**src/rtl/serial_adder_disp.sv**
```systemverilog
// serial_adder_disp: debounced key-entry bit-serial adder with muxed hex display (SERIAL_ADDER_SUB_EN adds op_sub)
module serial_adder_disp #(
  parameter int WIDTH = 8,
  parameter int DB_CYCLES = 50000,
  parameter int SCAN_DIV = 1000
) (
  input  logic             clk,
  input  logic             rst,
  input  logic             key_load_n,
  input  logic             key_calc_n,
  input  logic             key_clr_n,
`ifdef SERIAL_ADDER_SUB_EN
  input  logic             op_sub,
`endif
  input  logic [WIDTH-1:0] data_in,
  output logic [WIDTH-1:0] sum,
  output logic             cout,
  output logic             busy,
  output logic             done,
  output logic [8:0]       seg_out,
  output logic [WIDTH/4:0] dig_sel
);
  localparam int NDIG = WIDTH / 4 + 1;
  localparam int DW = $clog2(DB_CYCLES);
  localparam int BW = $clog2(WIDTH);
  localparam int SW = $clog2(SCAN_DIV + 1);
  localparam int IW = $clog2(NDIG);
  localparam logic [6:0] FONT [16] = '{7'h3f, 7'h06, 7'h5b, 7'h4f, 7'h66, 7'h6d, 7'h7d, 7'h07,
                                       7'h7f, 7'h6f, 7'h77, 7'h7c, 7'h39, 7'h5e, 7'h79, 7'h71};
  typedef enum logic [1:0] {IDLE, CALC, RESULT} state_t;
  state_t state, nxt;
  logic [2:0] raw, stab, ev;
  logic [DW-1:0] dcnt [3];
  logic ev_load, ev_calc, ev_clr;
  logic [WIDTH-1:0] opa, opb, ra, rb, res;
  logic [WIDTH:0] disp_val;
  logic [4*NDIG-1:0] dv;
  logic [BW-1:0] bcnt;
  logic [SW-1:0] scnt;
  logic [IW-1:0] idx;
  logic c, s, cn, tog, last, sub;
`ifdef SERIAL_ADDER_SUB_EN
  assign sub = op_sub;
`else
  assign sub = 1'b0;
`endif
  assign raw = {key_clr_n, key_calc_n, key_load_n};
  assign {ev_clr, ev_calc, ev_load} = ev;
  // stable level is 1 when released; an event fires only on the settle-to-pressed flip
  always_ff @(posedge clk) begin
    for (int i = 0; i < 3; i++) begin
      if (rst) begin
        stab[i] <= 1'b1;
        ev[i] <= 1'b0;
        dcnt[i] <= '0;
      end else begin
        ev[i] <= 1'b0;
        if (raw[i] != stab[i]) begin
          if (dcnt[i] == DW'(DB_CYCLES - 1)) begin
            stab[i] <= raw[i];
            ev[i] <= ~raw[i];
            dcnt[i] <= '0;
          end else
            dcnt[i] <= dcnt[i] + 1'b1;
        end else
          dcnt[i] <= '0;
      end
    end
  end
  assign s = ra[0] ^ rb[0] ^ c;
  assign cn = (ra[0] & rb[0]) | (c & (ra[0] ^ rb[0]));
  assign last = bcnt == BW'(WIDTH - 1);
  always_comb
    nxt = ev_clr ? IDLE : state == CALC ? (last ? RESULT : CALC) :
          ev_calc ? CALC : ev_load ? IDLE : state;
  always_ff @(posedge clk) state <= rst ? IDLE : nxt;
  always_ff @(posedge clk) begin
    if (rst) begin
      {opa, opb, ra, rb, res, sum, disp_val, bcnt} <= '0;
      {c, cout, busy, done, tog} <= '0;
    end else begin
      done <= 1'b0;
      if (ev_clr) begin
        {opa, opb, sum, disp_val} <= '0;
        {cout, tog, busy} <= '0;
      end else if (state == CALC) begin
        ra <= ra >> 1;
        rb <= rb >> 1;
        c <= cn;
        res <= {s, res[WIDTH-1:1]};
        bcnt <= bcnt + 1'b1;
        if (last) begin
          sum <= {s, res[WIDTH-1:1]};
          cout <= cn;
          disp_val <= {cn, s, res[WIDTH-1:1]};
          done <= 1'b1;
          busy <= 1'b0;
        end
      end else if (ev_calc) begin
        ra <= opa;
        rb <= sub ? ~opb : opb;
        c <= sub;
        bcnt <= '0;
        busy <= 1'b1;
      end else if (ev_load) begin
        if (tog) opb <= data_in;
        else opa <= data_in;
        disp_val <= {1'b0, data_in};
        tog <= ~tog;
      end
    end
  end
  always_ff @(posedge clk) begin
    if (rst) begin
      scnt <= '0;
      idx <= '0;
    end else if (scnt == SW'(SCAN_DIV - 1)) begin
      scnt <= '0;
      idx <= idx == IW'(NDIG - 1) ? '0 : idx + 1'b1;
    end else
      scnt <= scnt + 1'b1;
  end
  assign dv = {3'b000, disp_val};
  assign dig_sel = NDIG'(1) << idx;
  assign seg_out = {2'b00, FONT[dv[4*idx +: 4]]};
endmodule

```
**config.mk**
```make
export PLATFORM = asap7
export DESIGN_NAME = serial_adder_disp
export DESIGN_NICKNAME = d
export VERILOG_FILES = /design/src/rtl/serial_adder_disp.sv
export SDC_FILE = /design/constraint.sdc
export NUM_CORES = 1
export LEC_CHECK = 0
export ABC_AREA = 1
export BUFFER_PORTS_ARGS = -buffer_cell BUFx3_ASAP7_75t_R
export CORE_MARGIN = 1.5
export CORE_UTILIZATION = 55
export CORNER = WC
export DETAILED_ROUTE_END_ITERATION = 7
export PLACE_DENSITY = 0.75
export SYNTH_ARGS = -nofsm -noshare
export SYNTH_HDL_FRONTEND = slang
export SYNTH_SLANG_ARGS = --single-unit
```
**constraint.sdc**
```tcl
# times in ps, capacitances in fF
create_clock -name clk -period 919 [get_ports clk]
set_clock_uncertainty 10 [all_clocks]
set_input_delay 91.9 -clock clk [delete_from_list [all_inputs] [get_ports clk]]
set_output_delay 91.9 -clock clk [all_outputs]
set_load 2 [all_outputs]
```
==> flow_summary.ini, run 1 <==
[setup_path]
worstPathArrival_ps = 590
worst-path-stages = 8
worst_setup_path_end_kind = primary output
r2r_setup_slack_ps = 307
r2r-start = state[1]
startpoint = idx[1]
crit_chain = NAND2x2 -> INVx4 -> AOI22x1 -> INVx4 -> NAND2x2 -> AOI21x1 -> OR2x2 -> BUFx3
r2r-end = disp_val[7]
crit_type = reg2out
r2r_cells = 5
worstPathMaxFanout = 9
crit_path_top_delay_cell = DFFHQNx1
critical_path_required_ps = 817
critPathTopFamily = flip-flops
critPathCapture = seg_out[1]
critical_path.max_stage_delay_ps = 142
startpoint_type = flip-flop
cp.buffers_inverters = 3

[power_and_ir_drop]
leakage_nw = 1410
power_density_nw_per_um2 = 2720
peakVddDrop_uv = 1350

[sta]
setup_violations = 0
max_slew_margin_pct = 19.7
post-route-period-util_pct = 75.2
drv_slew = 0
worst_pin_slew_ps = 257
fin_setup_tns_ps = 0
fin_ws_ps = 227
grt_setup_unrepaired = false
finalCriticalPeriod_ps = 692
fmax_ghz = 1.45
hold_viol_final = 0

[detailed_routing]
dr_wl_m3_microns = 849
wl_per_cell_microns = 1.79
routed_wl_mm = 1.62
drc = 0
first_iter_violations = 177
firstDrtPassIters = 3
drt-m2-wl_microns = 645
vias_per_cell = 6.73
route.m4.wl_microns = 90
vias = 6113
ant_nets = 0

[global_routing]
overflow = 0
grt_max_degree = 34
grt_pass1_vias = 6031
grtUsageTotal_pct = 7.67
grt_pass1_wl_mm = 2.72

[cts]
cts_tree = done
clock_sinks = 132
cts.repair.resized = 0
cts_setup_buffers = 0
htree_num_levels = 4
insertion_delay_ps = 123
root_buffer = BUFx4
clk_pin_slew_ps = 23
numCtsBuffers = 17
clk_path_buf_depth = 2
hold_buffers = 9

[floorplan]
die_w_microns = 16.4
fp.dieArea_sq_um = 270
rows = 49
io_pins = 36
die_h_microns = 16.4
coreArea_sq_um = 177
start_util_pct = 55.9

[placed_design]
port_buffers = 33
dpl_worst_slack_ps = 321
routabilityCongestion = 0.558
placed_cells = 865
dpl.hpwl_mm = 1.21

[synth]
synth-seq-area-share_pct = 38.8
synth_area_sq_um = 99.1
synthCells = 768
ys.warnings.count = 1
synth.avg_cell_area_sq_um = 0.129
ys_seq_elements = 132
synth.distinct_cells = 34

[finish]
stdcell_count = 908
final_common_cell = DFFHQNx1
multi_input_area_sq_um = 52.6
fill_cells = 903
num-nets-final = 811
drive_gt1_share_pct = 24.4
syn2layout_area_growth_pct = 9.43
regArea_sq_um = 38.5
layout_common_cells = 132 x DFFHQNx1, 93 x INVx1, 92 x NOR2x1
antennaDiodeCount = 0

[status]
outcome = completed

[worst_hold_path]
min_path_type = in2reg

[job]
maxCapViolCount = 0
## synthesized netlist by cell type
cell type / number / area share [%]
DFFHQNx1: 132 / 39
NOR2x2: 7 / 1.0
AO21x1: 56 / 4.9
AOI211x1: 2 / 0.35
XNOR2x2: 8 / 1.3
XOR2x2: 23 / 3.7
AOI221x1: 1 / 0.21
BUFx3: 9 / 0.79
BUFx2: 25 / 1.8
NOR2x1: 92 / 8.1
FAx1: 1 / 0.21
AND3x1: 30 / 2.6
NAND3x1: 14 / 2.3
NOR3x1: 10 / 1.6
INVx2: 8 / 0.47
AOI22x1: 4 / 0.59
BUFx12f: 2 / 0.53
NAND2x1: 60 / 5.3
INVx1: 93 / 4.1
AND2x2: 16 / 1.4
OAI21x1: 19 / 2.2
INVx4: 2 / 0.18
OR2x2: 1 / 0.088
AO32x1: 1 / 0.12
OAI22x1: 10 / 1.5
NAND2x2: 5 / 0.74
OR4x1: 1 / 0.10
OR3x1: 13 / 1.1
OA21x2: 40 / 4.1
AND4x1: 7 / 0.72
INVx3: 2 / 0.15
AOI21x1: 64 / 7.5
TIELOx1: 1 / 0.044
OA211x2: 9 / 1.1
## where the power goes
| group | leakage [nW] | internal [mW] | switching (mW) |
|---|---|---|---|
| clock | 118 | 0.0953 | 0.0549 |
| combinational | 961 | 0.00315 | 0.00516 |
| sequential | 335 | 0.135 | 0.000582 |
## worst reg2reg max path: cells and delay by family, from the launching register on
| kind | cells | stage delay (ps) |
|---|---|---|
| DFF | 1 | 147 |
| AOI/OAI and AO/OA | 1 | 27 |
| buffers and inverters | 1 | 63 |
| and+or+nand+nor | 3 | 338 |
## worst min path at each step
stage,from,to,slack [ps],cells past startpoint
after global routing,data_in[1],opa[1],16,3
final,data_in[1],opa[1],23,3
after detailed placement,sum[3],sum[3],68,1
after CTS,key_load_n,stab[0],0.2,3
after floorplan,opb[4],opb[4],66,1
after global placement,opb[5],opb[5],69,1
## final cells by class
class	instances	area share [%]
tie	2	0.0807
timing repair buffer	45	3.47
multi-input combinational	494	48.5
clock inverter	7	0.565
clock buffer	25	4.80
tap	98	2.64
inverter	105	4.48
sequential	132	35.5
## registers in the layout (all words and copies together) (netlist names), 2 cells and up
| register | cells |
|---|---|
| ev | 3 |
| stab | 3 |
| opb | 8 |
| disp_val | 9 |
| state | 2 |
| dcnt | 48 |
| sum | 8 |
| ra | 8 |
| idx | 2 |
| opa | 8 |
| res | 7 |
| bcnt | 3 |
| rb | 8 |
| scnt | 10 |
## per-layer routing
| layer | GRT usage (%) | part of all wire (%) | vias up |
|---|---|---|---|
| M7 | 0 | 0 | - |
| M2 | 16.6 | 40 | 3337 |
| M3 | 16.2 | 52 | 188 |
| M4 | 2.37 | 5.6 | 43 |
| M6 | 0 | 0 | 0 |
| M5 | 2.01 | 2.1 | 0 |
| M1 | - | - | 2545 |
## through the flow
stage | total power [mW] | instance area (sq um) | hold WS [ps] | utilization, %
2_1_floorplan | 0.147 | 99.1 | 65.7 | -
3_3_place_gp | 0.149 | 102 | 68.9 | 57.5
3_5_place_dp | 0.149 | 102 | 67.5 | 57.5
4_1_cts | 0.297 | 108 | 0.168 | 61.1
5_1_grt | 0.302 | 108 | 15.6 | 61.2
6_report | 0.295 | 108 | 23.1 | 61.2
## logic make-up after synthesis
logic type	share of synthesized area (%)
flip-flops	38.8
other	0.0441
buffers and inverters	8.06
AO/OA/AOI/OAI	22.6
XOR/XNOR	5.02
adder cells (fa/ha/maj)	0.206
AND/OR/NAND/NOR	25.2
Power figures use the tool's default switching activity.
==> inputs of run 2 (changes only) <==
==> constraint.sdc (replaced) <==
# times in ps, capacitances in fF
create_clock -name clk -period 670 [get_ports clk]
set_clock_uncertainty 10 [all_clocks]
set_input_delay 67 -clock clk [delete_from_list [all_inputs] [get_ports clk]]
set_output_delay 67 -clock clk [all_outputs]
set_load 2 [all_outputs]
==> run 2 against run 1 <==
Hold slack got worse by 3.1 ps. Utilization rose by 1.3 points. Sequential cell count did not move. Critical endpoint unchanged. Largest power group unchanged. Highest routed layer unchanged.
==> flow_summary.ini, run 2 (synthesis gave the netlist of run 1 again) <==
[status]
outcome = completed

[floorplan]
die_h_microns = 16.4
start_util_pct = 55.9
rows = 49
die_w_microns = 16.4
io_pins = 36
fp.dieArea_sq_um = 270
coreArea_sq_um = 177

[cts]
htree_num_levels = 4
clock_sinks = 132
numCtsBuffers = 17
insertion_delay_ps = 125
root_buffer = BUFx4
clk_pin_slew_ps = 24
cts_setup_buffers = 0
cts_tree = done
clk_path_buf_depth = 2

[detailed_routing]
vias = 6254
drc = 0
top_layer = M5
first_iter_violations = 149
dr_wl_m3_microns = 836
routed_wl_mm = 1.66
route.m4.wl_microns = 113
drt-m2-wl_microns = 675
vias_per_cell = 6.74
firstDrtPassIters = 3
wl_per_cell_microns = 1.79
ant_nets = 0

[power_and_ir_drop]
power.total_mw = 0.422
clockPowerShare_pct = 52.6
p_switching_mw = 0.0883
internal_power_mw = 0.332
peakVddDrop_uv = 1570
sequentialPowerShare_pct = 44.1
swShare_pct = 20.9
power_density_nw_per_um2 = 3810
leakage_nw = 1450
p_comb_share_pct = 3.3

[worst_hold_path]
min_delay_path_depth = 4
min_path_type = in2reg

[global_routing]
grt_max_degree = 32
grt_pass1_vias = 5974
overflow = 0
grtUsageTotal_pct = 7.86
grt_pass1_wl_mm = 2.77

[setup_path]
crit_path_top_delay_cell = DFFHQNx2
cp.buffers_inverters = 3
worstPathMaxFanout = 9
critical_path_required_ps = 593
worst-path-stages = 8
worstPathArrival_ps = 571
critical_path.max_stage_delay_ps = 135
r2r_cells = 5
crit_type = reg2out
critPathTopFamily = flip-flops
worst_setup_path_end_kind = primary output
crit_chain = NAND2x2 -> INVx4 -> AOI22x1 -> INVx4 -> NAND2x2 -> AOI21x1 -> OR2x2 -> BUFx3
startpoint_type = flip-flop

[placed_design]
port_buffers = 33
routabilityCongestion = 0.554
dpl.hpwl_mm = 1.20
placed_cells = 870

[finish]
final_util_pct = 62.5
reg_top3 = dcnt: 48 flops, scnt: 10 flops, disp_val: 9 flops
layout_common_cells = 130 x DFFHQNx1, 93 x INVx1, 92 x NOR2x1
final_common_cell = DFFHQNx1
antennaDiodeCount = 0
syn2layout_area_growth_pct = 11.8
top_register = dcnt
drive_gt1_share_pct = 26.5
largest_reg_flops = 48
num-nets-final = 831
stdcell_count = 928

[sta]
fin_setup_tns_ps = 0
setup_violations = 0
hold_viol_final = 0
drv_slew = 0
grt_setup_unrepaired = false
post-route-period-util_pct = 96.6
finalCriticalPeriod_ps = 647
max_slew_margin_pct = 18.7
worst_pin_slew_ps = 260
fmax_ghz = 1.54
hold_slack_ps = 19.9

[job]
maxCapViolCount = 0
run 2: cell types whose count changed in the layout (fill, tap and decap cells not counted), sizes merged:
cell,previous run,this run
BUF,70,88
CKINVDC,0,2
run 2: final cells by class:
| class | instances | area, sq um |
|---|---|---|
| fillers | 903 | 66.4 |
| clock buffers | 23 | 5.44 |
| tie cells | 2 | 0.0875 |
| multi-input cells | 494 | 52.6 |
| inverters | 105 | 4.86 |
| clock inverters | 9 | 1.25 |
| flip-flops and latches | 132 | 38.5 |
| repair buffers | 65 | 5.22 |
| well taps | 98 | 2.86 |
run 2: worst paths after layout:
| check | startpoint | to | slack [ps] |
|---|---|---|---|
| worst min-delay path | rst | bcnt[1] | 20 |
| worst min register to register | cout | cout | 69 |
| worst max register to register | ev[2] | disp_val[5] | 193 |
| worst max-delay path | idx[1] | seg_out[1] | 23 |
run 2: power by group through the flow:
stage | sequential, mW | clock [mW] | combinational [mW]
detailed placement | 0.192 | 0 | 0.0117
floorplan | 0.192 | 0 | 0.00953
global placement | 0.192 | 0 | 0.0116
finish | 0.186 | 0.222 | 0.0139
CTS | 0.186 | 0.224 | 0.0138
global route | 0.186 | 0.230 | 0.0145
run 2: metrics by stage:
step	worst slack, ps	cell area, sq um
finish	22.5	111
global route	0.0794	111
CTS	3.51	111
detailed placement	138	102
global placement	150	102
floorplan	227	99.1
run 2: timing repair:
action,CTS,global route
hold buffers,25,1
gates resized for setup,0,2
endpoints found under the hold margin,31,1
setup endpoints to repair,0,7
run 2: tightest hold or removal path, cell delays in order:
cell and delay, ps:
BUFx2 19, BUFx2 24, BUFx3 37, AOI221x1 25
run 2: per-layer routing:
metal | global-route usage, % | vias to the layer above
M2 | 17.9 | 3385
M6 | 0 | 0
M7 | 0 | -
M5 | 2.03 | 0
M3 | 15.9 | 246
M1 | - | 2585
M4 | 2.35 | 38
==> inputs of run 3 (changes only) <==
--- a/config.mk
+++ b/config.mk
@@ -7,6 +7,7 @@
 export LEC_CHECK = 0
 export ABC_AREA = 1
 export BUFFER_PORTS_ARGS = -buffer_cell BUFx3_ASAP7_75t_R
+export CORE_ASPECT_RATIO = 1.25
 export CORE_MARGIN = 1.5
 export CORE_UTILIZATION = 55
 export CORNER = WC
==> run 3 against run 2 <==
First-iteration DRC count decreased by 30%. Register-to-register slack got worse by 56 ps. Routed wire length decreased by 3.7%. Sequential share of layout area increased by 0.18 points. Total power decreased by 4.3%. Sequential power about the same. Non-clock buffer count decreased by 1. Cell area decreased by 0.53%. Critical path type unchanged. Largest cell class unchanged. Largest power group unchanged.
==> flow_summary.ini, run 3 (synthesis gave the netlist of run 1 again) <==
[status]
outcome = completed

[worst_hold_path]
min_path_type = in2reg

[global_routing]
m4_usage_pct = 2.41
overflow = 0
grt_busiest_layer = M3
grtUsageTotal_pct = 7.44
grt_pass1_vias = 6086
use_m3_pct = 16.0
grt_pass1_wl_mm = 2.69
grt_max_degree = 30
grt_util_m2_pct = 15.6

[power_and_ir_drop]
sequentialPowerShare_pct = 46.1
clockPowerShare_pct = 50.6
peakVddDrop_uv = 1710
power_density_nw_per_um2 = 3660
leakage_nw = 1440
internal_power_mw = 0.323
p_comb_share_pct = 3.3
p_switching_mw = 0.0788
power.total_mw = 0.404
swShare_pct = 19.5

[setup_path]
crit_path_top_delay_cell = DFFHQNx2
critical_path.max_stage_delay_ps = 129
crit_chain = INVx2 -> NAND2x1 -> OAI22x1 -> INVx1 -> OA21x2 -> AOI22x1 -> BUFx3
worst_setup_path_end_kind = primary output
worstPathMaxFanout = 7
crit_type = reg2out
critical_path_required_ps = 593
startpoint_type = flip-flop
worstPathArrival_ps = 567

[detailed_routing]
wl_per_cell_microns = 1.70
ant_nets = 0
routed_wl_mm = 1.60
vias = 6172
first_iter_violations = 104
drc = 0
firstDrtPassIters = 4
vias_per_cell = 6.57

[finish]
largest_reg_flops = 48
reg_top3 = dcnt: 48 flops, scnt: 10 flops, disp_val: 9 flops
layout_common_cells = 130 x DFFHQNx1, 93 x INVx1, 92 x NOR2x1
fill_cells = 866
final_common_cell = DFFHQNx1
syn2layout_area_growth_pct = 11.2
top_register = dcnt
antennaDiodeCount = 0
num-nets-final = 830
drive_gt1_share_pct = 26.4

[sta]
post-route-period-util_pct = 96.1
max_slew_margin_pct = 19.2
grt_setup_unrepaired = false
drv_slew = 0
finalCriticalPeriod_ps = 644
setup_violations = 0
hold_viol_final = 0
worst_pin_slew_ps = 259
fmax_ghz = 1.55
hold_slack_ps = 4.79
fin_setup_tns_ps = 0

[cts]
insertion_delay_ps = 123
clock_sinks = 132
cts_tree = done
root_buffer = BUFx4
clk_path_buf_depth = 2
numCtsBuffers = 17
clk_pin_slew_ps = 22
htree_num_levels = 4

[placed_design]
port_buffers = 33
dpl.hpwl_mm = 1.20
routabilityCongestion = 0.530

[floorplan]
coreArea_sq_um = 178
die_h_microns = 18.0
fp.dieArea_sq_um = 270
rows = 55
start_util_pct = 55.7
io_pins = 36
die_w_microns = 15.0

[job]
maxCapViolCount = 0
[run 3: routing by layer]
metal	vias up	share of wire, %	routed length, microns
M7	-	0	0
M5	0	2.2	35
M3	187	53	843
M2	3359	39	620
M4	43	6.2	99
M6	0	0	0
M1	2583	-	-
[run 3: metrics by stage]
| step | util [%] | setup WS, ps | instance area, sq um | cells |
|---|---|---|---|---|
| after floorplan | - | 227 | 99.1 | 769 |
| after global placement | 57.5 | 151 | 102 | 880 |
| after detailed placement | 57.5 | 140 | 102 | 880 |
| after CTS | 61.4 | 6.08 | 109 | 929 |
| after global routing | 61.9 | 0.653 | 110 | 939 |
| final | 61.9 | 26.0 | 110 | 939 |
[run 3: final timing paths]
path,to,cells after the start,slack (ps),from
max,seg_out[6],7,26,idx[0]
min,rb[7],2,5,rst
max reg2reg,sum[3],4,137,state[1]
min reg2reg,sum[4],1,69,sum[4]
[run 3: area by class of cell]
cell class                      instances  area [sq um]  share of cell area (%)
Sequential cell                       132          38.5                    35.0
Tap cell                              110          3.21                    2.91
Clock inverter                          4         0.292                   0.265
Clock buffer                           28          5.47                    4.96
Timing Repair Buffer                   64          5.22                    4.74
Tie cell                                2        0.0875                  0.0794
Inverter                              105          4.86                    4.41
Multi-Input combinational cell        494          52.6                    47.7
[run 3: power groups by stage]
stage / Combinational (mW) / Sequential (mW) / Clock, mW
detailed placement: 0.0116 / 0.192 / 0
global route: 0.0141 / 0.186 / 0.213
global placement: 0.0115 / 0.192 / 0
CTS: 0.0130 / 0.186 / 0.206
floorplan: 0.00953 / 0.192 / 0
finish: 0.0134 / 0.186 / 0.204
[run 3: repair_timing]
action,CTS,global route
setup buffers,0,4
hold buffers,17,6
gates resized for setup,0,2
endpoints found under the hold margin,25,11
setup endpoints to repair,0,7
[run 3: worst max-delay path, delay by kind of cell, from the launching register on]
kind / cells / cell delay [ps]
buffers and inverters: 3 / 156
and+or+nand+nor: 1 / 29
DFF: 1 / 129
AOI/OAI and AO/OA: 3 / 127
